==> config.mk <==
export PLATFORM = asap7
export DESIGN_NAME = instr_fetch_unit_flat
export DESIGN_NICKNAME = d
export VERILOG_FILES = /design/src/rtl/riscv_pkg.sv /design/src/rtl/instr_fetch_unit_if.sv /design/src/rtl/instr_fetch_unit_fifo.sv /design/src/rtl/instr_fetch_unit.sv /design/src/flat_wrapper.sv
export SDC_FILE = /design/constraint.sdc
export NUM_CORES = 1
export LEC_CHECK = 0
export BUFFER_PORTS_ARGS = -buffer_cell BUFx2_ASAP7_75t_R
export CAP_MARGIN = 25
export CORE_MARGIN = 1.5
export CORE_UTILIZATION = 40
export CORNER = WC
export DETAILED_ROUTE_END_ITERATION = 10
export MAX_ROUTING_LAYER = M5
export PLACE_DENSITY = 0.63
export SETUP_SLACK_MARGIN = 20.0
export SLEW_MARGIN = 20
export SYNTH_ARGS = -nofsm -noshare
export SYNTH_HDL_FRONTEND = slang
export SYNTH_SLANG_ARGS = --single-unit
==> constraint.sdc <==
# times in ps, capacitances in fF
create_clock -name clk -period 1133 [get_ports clk]
set_input_delay 113.3 -clock clk [delete_from_list [all_inputs] [get_ports clk]]
set_output_delay 113.3 -clock clk [all_outputs]
set_load 0.5 [all_outputs]
==> src/rtl/riscv_pkg.sv <==
// Shared RISC-V constants for the fetch slice.
//   XLEN      : default address/data width
//   RESET_PC  : default first fetch address after reset
//   opcode_t  : base-ISA major opcodes as seen in instr[6:0]
//   wordAlign : clears the two byte-offset bits of an address
package riscv_pkg;

    localparam int XLEN = 32;
    localparam logic [XLEN-1:0] RESET_PC = 32'h0000_0000;

    typedef enum logic [6:0] {
        OP_LOAD   = 7'b0000011,
        OP_FENCE  = 7'b0001111,
        OP_IMM    = 7'b0010011,
        OP_AUIPC  = 7'b0010111,
        OP_STORE  = 7'b0100011,
        OP_R      = 7'b0110011,
        OP_LUI    = 7'b0110111,
        OP_BRANCH = 7'b1100011,
        OP_JALR   = 7'b1100111,
        OP_JAL    = 7'b1101111,
        OP_SYSTEM = 7'b1110011
    } opcode_t;

    function automatic logic [XLEN-1:0] wordAlign(input logic [XLEN-1:0] addr);
        return {addr[XLEN-1:2], 2'b00};
    endfunction

endpackage

==> src/rtl/instr_fetch_unit_if.sv <==
// Instruction-memory bus between the fetch unit (master) and memory (slave).
//   imemReqValid / imemReqReady : request handshake
//   imemAddr                    : word-aligned request address
//   imemRspValid / imemRspData  : in-order response, no backpressure
interface instr_fetch_unit_if #(
    parameter int XLEN = riscv_pkg::XLEN
);
    logic            imemReqValid;
    logic            imemReqReady;
    logic [XLEN-1:0] imemAddr;
    logic            imemRspValid;
    logic [31:0]     imemRspData;

    modport master (
        output imemReqValid, imemAddr,
        input  imemReqReady, imemRspValid, imemRspData
    );

    modport slave (
        input  imemReqValid, imemAddr,
        output imemReqReady, imemRspValid, imemRspData
    );
endinterface

==> src/rtl/instr_fetch_unit_fifo.sv <==
// fetch_fifo: synchronous FIFO of {pc, instr} pairs feeding decode.
//   pushValid/pushPc/pushInstr : write port (push on a full FIFO only with a pop)
//   popReady                   : consume head when headValid
//   headValid/headPc/headInstr : head entry, combinational from storage
//   flush                      : empties the FIFO at the next edge
//   count                      : current occupancy
module fetch_fifo #(
    parameter int XLEN  = 32,
    parameter int DEPTH = 2,
    localparam int CNT_W = $clog2(DEPTH + 1)
) (
    input  logic             clk,
    input  logic             rst,
    input  logic             flush,
    input  logic             pushValid,
    input  logic [XLEN-1:0]  pushPc,
    input  logic [31:0]      pushInstr,
    input  logic             popReady,
    output logic             headValid,
    output logic [XLEN-1:0]  headPc,
    output logic [31:0]      headInstr,
    output logic [CNT_W-1:0] count
);
    localparam int PTR_W = (DEPTH > 1) ? $clog2(DEPTH) : 1;

    typedef struct packed {
        logic [XLEN-1:0] pc;
        logic [31:0]     instr;
    } entry_t;

    entry_t           storage [DEPTH];
    logic [PTR_W-1:0] wrPtr;
    logic [PTR_W-1:0] rdPtr;
    logic             full;
    logic             doPush;
    logic             doPop;

    // Pointer increment that also works for non-power-of-two depths.
    function automatic logic [PTR_W-1:0] bump(input logic [PTR_W-1:0] p);
        return (p == PTR_W'(DEPTH - 1)) ? '0 : p + PTR_W'(1);
    endfunction

    assign full      = (count == CNT_W'(DEPTH));
    assign headValid = (count != '0);
    assign doPop     = headValid && popReady;
    assign doPush    = pushValid && (!full || doPop);
    assign headPc    = storage[rdPtr].pc;
    assign headInstr = storage[rdPtr].instr;

    // NOTE: state is updated with <= so every register samples the pre-edge values.
    always_ff @(posedge clk) begin
        if (rst || flush) begin
            wrPtr <= '0;
            rdPtr <= '0;
            count <= '0;
        end else begin
            if (doPush) wrPtr <= bump(wrPtr);
            if (doPop)  rdPtr <= bump(rdPtr);
            count <= count + CNT_W'(doPush) - CNT_W'(doPop);
        end
    end

    // NOTE: storage is deliberately not reset; count gates every read of it.
    always_ff @(posedge clk) begin
        if (doPush && !flush) storage[wrPtr] <= '{pc: pushPc, instr: pushInstr};
    end

endmodule

==> src/rtl/instr_fetch_unit.sv <==
// instr_fetch_unit: owns the PC, issues word fetches over imem, buffers the
// in-order responses and presents them to decode. A pcSrc redirect flushes
// buffered entries and drops every response still owed to the old stream.
//   clk, rst                     : clock, synchronous active-high reset
//   imem (master)                : instruction-memory request/response bus
//   instrValid/instrReady        : decode handshake for the FIFO head
//   instr, pcOut                 : head instruction word and its address
//   op, funct3, funct7           : decode fields of instr
//   pcSrc, pcTarget              : one-cycle redirect from execute
//   addrMisaligned               : pulse when a redirect target is not word aligned
module instr_fetch_unit #(
    parameter int              XLEN       = riscv_pkg::XLEN,
    parameter logic [XLEN-1:0] RESET_PC   = riscv_pkg::RESET_PC,
    parameter int              FIFO_DEPTH = 2
) (
    input  logic                      clk,
    input  logic                      rst,
    instr_fetch_unit_if.master        imem,
    output logic                      instrValid,
    input  logic                      instrReady,
    output logic [31:0]               instr,
    output logic [XLEN-1:0]           pcOut,
    output logic [6:0]                op,
    output logic [2:0]                funct3,
    output logic [6:0]                funct7,
    input  logic                      pcSrc,
    input  logic [XLEN-1:0]           pcTarget,
    output logic                      addrMisaligned
);
    localparam int CNT_W = $clog2(FIFO_DEPTH + 1);

    logic [XLEN-1:0]  fetchPc;     // next address to raise a request for
    logic [XLEN-1:0]  rspPc;       // address of the next response kept for decode
    logic [XLEN-1:0]  heldAddr;    // address of a request waiting for imemReqReady
    logic             reqHeld;
    logic [CNT_W-1:0] outstanding; // accepted requests not yet answered
    logic [CNT_W-1:0] dropCnt;     // stale responses still to be discarded
    logic [CNT_W-1:0] fifoCount;

    logic             canIssue;
    logic             reqFire;
    logic             rspLive;
    logic             rspDrop;
    logic             rspPush;
    logic             popFire;
    logic [CNT_W:0]   inFlight;
    logic [XLEN-1:0]  targetAligned;

    // NOTE: every always_comb output gets a default first so no latch is inferred.
    always_comb begin
        inFlight      = {1'b0, fifoCount} + {1'b0, outstanding};
        canIssue      = inFlight < (CNT_W + 1)'(FIFO_DEPTH);
        reqFire       = imem.imemReqValid && imem.imemReqReady;
        // Replies arriving with nothing outstanding belong to a pre-reset stream.
        rspLive       = imem.imemRspValid && (outstanding != '0);
        // A reply in the redirect cycle still belongs to the old stream.
        rspDrop       = rspLive && ((dropCnt != '0) || pcSrc);
        rspPush       = rspLive && !rspDrop;
        popFire       = instrValid && instrReady;
        targetAligned = riscv_pkg::wordAlign(pcTarget);
    end

    assign imem.imemReqValid = !rst && (reqHeld || canIssue);
    assign imem.imemAddr     = reqHeld ? heldAddr : fetchPc;
    assign addrMisaligned    = !rst && pcSrc && (pcTarget[1:0] != 2'b00);

    always_ff @(posedge clk) begin
        if (rst) begin
            fetchPc     <= RESET_PC;
            rspPc       <= RESET_PC;
            heldAddr    <= RESET_PC;
            reqHeld     <= 1'b0;
            outstanding <= '0;
            dropCnt     <= '0;
        end else begin
            reqHeld <= imem.imemReqValid && !imem.imemReqReady;
            if (!reqHeld) heldAddr <= fetchPc;

            if (pcSrc) begin
                fetchPc <= targetAligned;
                rspPc   <= targetAligned;
                // Everything in flight after this edge, plus a request raised
                // now (accepted or held), answers for the old stream.
                dropCnt <= outstanding - CNT_W'(rspLive) + CNT_W'(imem.imemReqValid);
            end else begin
                // fetchPc moves on as soon as a request is raised; a held
                // request keeps its own copy of the address in heldAddr.
                if (imem.imemReqValid && !reqHeld) fetchPc <= fetchPc + XLEN'(4);
                if (rspPush) rspPc <= rspPc + XLEN'(4);
                if (rspDrop) dropCnt <= dropCnt - CNT_W'(1);
            end

            outstanding <= outstanding + CNT_W'(reqFire) - CNT_W'(rspLive);
        end
    end

    fetch_fifo #(
        .XLEN  (XLEN),
        .DEPTH (FIFO_DEPTH)
    ) u_fifo (
        .clk       (clk),
        .rst       (rst),
        .flush     (pcSrc),
        .pushValid (rspPush),
        .pushPc    (rspPc),
        .pushInstr (imem.imemRspData),
        .popReady  (instrReady),
        .headValid (instrValid),
        .headPc    (pcOut),
        .headInstr (instr),
        .count     (fifoCount)
    );

    assign op     = instr[6:0];
    assign funct3 = instr[14:12];
    assign funct7 = instr[31:25];

endmodule

==> src/flat_wrapper.sv <==
// flat-port wrapper written by rule: the top's interface ports become plain ports
module instr_fetch_unit_flat 
#(
    parameter int              XLEN       = riscv_pkg::XLEN,
    parameter logic [XLEN-1:0] RESET_PC   = riscv_pkg::RESET_PC,
    parameter int              FIFO_DEPTH = 2
)
  (clk, rst, instrValid, instrReady, instr, pcOut, op, funct3, funct7, pcSrc, pcTarget, addrMisaligned, imem_imemReqValid, imem_imemAddr, imem_imemReqReady, imem_imemRspValid, imem_imemRspData);
  instr_fetch_unit_if #(.XLEN(XLEN)) imem_i ();
  input  logic clk;
  input  logic rst;
  output logic instrValid;
  input  logic instrReady;
  output logic [31:0] instr;
  output logic [XLEN-1:0] pcOut;
  output logic [6:0] op;
  output logic [2:0] funct3;
  output logic [6:0] funct7;
  input  logic pcSrc;
  input  logic [XLEN-1:0] pcTarget;
  output logic addrMisaligned;
  output wire logic [$bits(imem_i.imemReqValid)-1:0] imem_imemReqValid;
  output wire logic [$bits(imem_i.imemAddr)-1:0] imem_imemAddr;
  input wire logic [$bits(imem_i.imemReqReady)-1:0] imem_imemReqReady;
  input wire logic [$bits(imem_i.imemRspValid)-1:0] imem_imemRspValid;
  input wire logic [$bits(imem_i.imemRspData)-1:0] imem_imemRspData;
  assign imem_imemReqValid = imem_i.imemReqValid;
  assign imem_imemAddr = imem_i.imemAddr;
  assign imem_i.imemReqReady = imem_imemReqReady;
  assign imem_i.imemRspValid = imem_imemRspValid;
  assign imem_i.imemRspData = imem_imemRspData;
  instr_fetch_unit #(.XLEN(XLEN), .RESET_PC(RESET_PC), .FIFO_DEPTH(FIFO_DEPTH)) u_core (.clk(clk), .rst(rst), .imem(imem_i), .instrValid(instrValid), .instrReady(instrReady), .instr(instr), .pcOut(pcOut), .op(op), .funct3(funct3), .funct7(funct7), .pcSrc(pcSrc), .pcTarget(pcTarget), .addrMisaligned(addrMisaligned));
endmodule
# == Word level (Yosys, flattened, before mapping) ==
# Memory sizes are Yosys's and may differ from the RTL's. A register that Yosys moved wholly into a read port is not among the register bits.
# Index checks and enable logic that the tools add are counted.
# totals
mem_bits_ro,0
output_inout_bits,116
word_cells,69
ram_bits,128
reg_bits,105
n_memories,1
latch_bits,0
# mem_list
memory,words,word_bits,read_ports,rd_ports_with_merged_regs,wr,line,text
u_core.u_fifo.storage,2,64,1,1,1,instr_fetch_unit_fifo.sv:31,entry_t storage [DEPTH];
# op_classes
n_addsub,12
order_cmp,1
n_reduce_logical,30
shift,0
n_mul,0
bitwise_logic,0
mux,13
eq_ne,1
div,0
# ops
operator,count
$mux 32,5
$add 32x3->32 const B,2
$reduce_bool 2->1,7
$logic_and 1x1->1,12
$add 2x1->2,3
$logic_not 1->1,6
$mux 1,6
$sub 2x1->2,3
$logic_or 1x1->1,4
$mux 2,2
$add 2x2->3,1
$lt 3x2->1 const B,1
$add 1x1->1 const B,2
$eq 2x2->1 const B,1
$reduce_or 2->1,1
$sub 2x1->2 const B,1

# == Logic depth before layout (Yosys ltp) ==
# logic_depth
word_depth,9
mapped_depth,9
ltp_nobuf,5

# == Cells and area by module ==
# Synthesis repeated with hierarchy kept, for this count alone.
# unflattened
hier_cells,1400
hier_area_um2,173.604
# modules_own_cells
module,n_inst,cells_per_inst,area_each_um2
fetch_fifo,1,745,93.268
instr_fetch_unit,1,655,80.336

# == Worst setup path after synthesis ==
# Ideal clock, no wire load.
# synth_path
kind,input port to flip-flop
start,input port pcSrc
end,memory u_core.u_fifo.storage[1][34] in the netlist's numbering
arrival_time_ps,465.7
stages,8
setup_ps,28.3
n_path_buf,4
setup_slack_ps,639.0
cell_sequence,BUFx2 -> INVx1 -> AND5x1 -> AND3x1 -> BUFx2 -> BUFx3 -> BUFx2 -> OA21x2
# synth_via
elab_chain_len,8
# synth_rtl
element,line,text
from (decl),flat_wrapper.sv:19,input logic pcSrc;
$logic_or 1x1->1,instr_fetch_unit.sv:57,rspDrop = rspLive && ((dropCnt != '0) || pcSrc);
$logic_and 1x1->1,instr_fetch_unit.sv:57,
$logic_not 1->1,instr_fetch_unit.sv:58,rspPush = rspLive && !rspDrop;
$logic_and 1x1->1,instr_fetch_unit.sv:58,
$logic_and 1x1->1,instr_fetch_unit_fifo.sv:46,assign doPush = pushValid && (!full || doPop);
$logic_and 1x1->1 *,instr_fetch_unit_fifo.sv:65,"if (doPush && !flush) storage[wrPtr] <= '{pc: pushPc, instr: pushInstr};"
$mux 1 *,instr_fetch_unit_fifo.sv:65,
$mux 1 (implied by the code) *,instr_fetch_unit_fifo.sv:65,
to (decl),instr_fetch_unit_fifo.sv:31,
# Mark *: on every way between the ends. The rest lies on a longest branch, timed or not.

# == Final worst setup path ==
# layout_path
start,register u_core.reqHeld
end,output port imem_imemReqValid
# layout_via
elab_chain_len,2
# layout_rtl
element,line,text
from (decl),instr_fetch_unit.sv:35,logic reqHeld;
from (signal assigned),instr_fetch_unit.sv:76,reqHeld <= imem.imemReqValid && !imem.imemReqReady;
$logic_or 1x1->1,instr_fetch_unit.sv:63,assign imem.imemReqValid = !rst && (reqHeld || canIssue);
$logic_and 1x1->1,instr_fetch_unit.sv:63,
to (decl),flat_wrapper.sv:22,output wire logic [$bits(imem_i.imemReqValid)-1:0] imem_imemReqValid;
# Every way passes these cells.

==> flow_summary_export.csv <==
group,metric,value,unit
pwr,p_int,0.0004194,W
logic_synthesis,synth_area_leaders,"DFFHQNx1, OA21x2, NAND2x1, AOI21x1, AND2x2",
setup_path,r2r_slack,476,ps
finish,diodes,0,
pwr,p_comb_frac,0.247,
placed_design,place_hpwl,2553,um
drt,drt.antenna.violating_nets,0,
timing,drv_slew,0,
drt,dr.pass1.iters,3,
floorplanning,core,412.3,um2
placed_design,gp_congestion,0.5762,
logic_synthesis,ys.flop_type,"DFFHQNx1",
timing,worst_pin_slew,237.5,ps
pwr,pwr-share-clk,0.289,
setup_path,endpoint_kind,"output pin",
pwr,vdd_drop_max,1.200,mV
logic_synthesis,synth-seq-cells,226,
drt,routed_wl,3548,um
timing,finClkSkew,12.21,ps
clocking,ctsHtreeMaxLevel,1,
setup_path,path_class,"flip-flop to output pin",
setup_path,crit_arrival,574,ps
global_route,overflow,0,
floorplanning,rows,75,
finish,n_fill_cell,2057,
logic_synthesis,yosysTopAreaCellShare,0.3970,
clocking,path_clk_slew,23,ps
logic_synthesis,synth-seq-area-share,0.3970,
outcome,status,"finished, final reports clean",
setup_path,startpoint_type,"flip-flop",
drt,drc,0,
drt,viasPerCell,7.065,
timing,holdWs,12.71,ps
placed_design,numPortBuffers,183,
setup_path,path_max_fanout,30,
pwr,p_sw,0.0001456,W
pwr,p_sw_frac,0.2567,
logic_synthesis,async_flop_share,0,
floorplanning,io_pins,186,
global_route,grt_usage,0.09846,
global_route,grtUsagem4,0.02538,
floorplanning,start_util,0.4027,
timing,maxSlewHeadroom,0.2578,
clocking,clockBufferDepth,3,
global_route,grt_start_max_net_pins,69,
timing,final_hold_viol_count,0,
timing,period_share,0.6065,
logic_synthesis,synth_top_cell_by_area,"DFFHQNx1",
finish,syn_to_final_growth,12.30,%
global_route,top_usage_layer,"M2",
logic_synthesis,syn-cell-area,166.0,um2
setup_path,crit_start,"u_core.reqHeld",
flow_run,drv_cap,0,
timing,fin_crit,687.1,ps
setup_path,reg2reg_to,"u_core.u_fifo.storage[0][9]",
setup_path,rr_startpoint,"u_core.outstanding[1]",
hold_path,min_path_type,"input port to flip-flop",
placed_design,postPlaceCellArea,175.7,um2
global_route,grt_pass1_vias,10630,
clocking,cts_tree,"built",
timing,tns,0,ps
global_route,grt_pass1_wl,5558,um
clocking,root_buffer,"BUFx4",
finish,fin_area,186.4,um2
clocking,ctsResizeCount,0,
clocking,clk_latency,150,ps
clocking,clock_sinks,226,
setup_path,critPathRequiredTime,1020,ps
timing,rsz0062_at_grt,"false",
global_route,m3_usage,0.1408,
drt,first_iter_violations,201,
timing,report.final.setup_viol,0,
drt,route.vias.total,11540,
logic_synthesis,yosysWarnings,1,
logic_synthesis,synth_cells,1318,
drt,wl_per_cell,2.173,um
timing,fmax,1455,MHz
pwr,p_per_area,3042,mW/mm2
setup_path,endpoint,"imem_imemReqValid",
finish,fin_nets,1531,
pwr,leakagePower,2177,nW
floorplanning,die_y,23.37,um
global_route,use_m2,0.1884,
floorplanning,dieArea,546.3,um2
logic_synthesis,syn_avg_cell_area,0.1260,um2
setup_path,rr_worst_depth,6,
clocking,cts_setup_buffers,0,
logic_synthesis,yosysUniqueCellTypes,36,
floorplanning,fp.dieW,23.37,um
pwr,sequentialPowerShare,0.464,
pwr,power,0.0005671,W
finish,layout-drive-gt1-share,0.3884,
clocking,numCtsBuffers,30,
-- stage by stage --
step / worst slack, ps / std cells / utilization
2_1_floorplan: 639.0 / 1319 / -
6_report: 445.9 / 1633 / 0.4522
4_1_cts: 431.4 / 1628 / 0.4514
3_5_place_dp: 437.9 / 1537 / 0.4261
5_1_grt: 407.0 / 1633 / 0.4522
3_3_place_gp: 442.9 / 1535 / 0.4248
-- timing repair --
item	4_1_cts	5_1_grt
setup endpoints to repair	0	0
hold buffers	37	5
endpoints found under the hold margin	71	5
-- layout by cell type, fill, tap and decap left out, drive strengths merged, types with 15 or more instances in the layout --
master / netlist / layout
AO21: 87 / 87
NAND2: 138 / 138
AO32: 15 / 15
AOI21: 73 / 73
DFFHQN: 226 / 226
OR4: 34 / 34
AND2: 96 / 96
OR3: 49 / 49
OA21: 134 / 134
NOR2: 85 / 85
BUF: 131 / 294
OAI21: 19 / 19
AND3: 20 / 20
INV: 107 / 108
-- routing by layer --
metal | part of all wire | wire length, um | up-vias
M1 | - | - | 4676
M2 | 0.44 | 1572 | 6159
M3 | 0.44 | 1549 | 592
M4 | 0.089 | 316 | 110
M5 | 0.031 | 109 | 0
M6 | 0 | 0 | 0
M7 | 0 | 0 | -
-- power by group through the flow --
stage | Sequential [W] | Combinational (W) | Clock, W
5_1_grt | 0.000265 | 0.000150 | 0.000173
2_1_floorplan | 0.000265 | 0.000104 | 0
4_1_cts | 0.000263 | 0.000143 | 0.000166
3_3_place_gp | 0.000270 | 0.000139 | 0
3_5_place_dp | 0.000269 | 0.000140 | 0
6_report | 0.000263 | 0.000140 | 0.000164
-- state kept, by name, summed over array words and instances, names as in the netlist, named ones only --
| name | count |
|---|---|
| u_core.dropCnt | 2 |
| u_core.u_fifo.rdPtr | 1 |
| u_core.u_fifo.count | 2 |
| u_core.outstanding | 2 |
| u_core.reqHeld | 1 |
| u_core.rspPc | 30 |
| u_core.fetchPc | 30 |
| u_core.u_fifo.storage | 124 |
| u_core.u_fifo.wrPtr | 1 |
| u_core.heldAddr | 32 |
-- cell usage after synthesis, types with 8 or more instances --
cell type  instances
DFFHQNx1         226
NAND2x1          138
OA21x2           134
BUFx2            112
INVx1            107
AND2x2            96
AO21x1            87
NOR2x1            85
AOI21x1           73
OR3x1             49
OR4x1             32
AND3x1            20
OAI21x1           19
BUFx3             17
AO32x1            15
OA211x2           14
OR5x1             13
OR2x2             11
XNOR2x2           10
AND4x1             8
-- cell families after synthesis --
kind of cell,Yosys count,synth area share
flops,226,0.3970
compound gates,372,0.2426
simple gates,465,0.2565
other cells,1,0.0002635
buf+inv,238,0.08809
xor+xnor,16,0.01555
-- critical path: stages (launching register included) --
cell and delay [ps]:
DFFHQNx2 114, INVx3 77, BUFx2 107, OAI21x1 47, INVx1 34, BUFx2 36
-- worst min path at each step --
stage / endpoint / cells past startpoint / start / slack (ps)
global placement: u_core.u_fifo.storage[0][42] / 1 / u_core.u_fifo.storage[0][42] / 81
floorplan: u_core.u_fifo.storage[0][34] / 1 / u_core.u_fifo.storage[0][34] / 79
detailed placement: u_core.u_fifo.storage[0][42] / 1 / u_core.u_fifo.storage[0][42] / 82
finish: u_core.rspPc[11] / 3 / pcTarget[11] / 13
global route: u_core.rspPc[18] / 3 / pcTarget[18] / 0.09
CTS: u_core.rspPc[30] / 2 / pcTarget[30] / 0.6
-- final cells by class --
type | instances | area [um2] | share of cell area
Timing Repair Buffer | 241 | 18.14 | 0.09729
Clock inverter | 1 | 0.1166 | 0.0006256
Clock buffer | 53 | 7.596 | 0.04074
Tap cell | 150 | 4.374 | 0.02346
Multi-Input combinational cell | 853 | 85.44 | 0.4583
Inverter | 107 | 4.739 | 0.02542
Sequential cell | 226 | 65.95 | 0.3537
Tie cell | 2 | 0.08748 | 0.0004692
No activity file was read; power rests on OpenSTA's default activity.
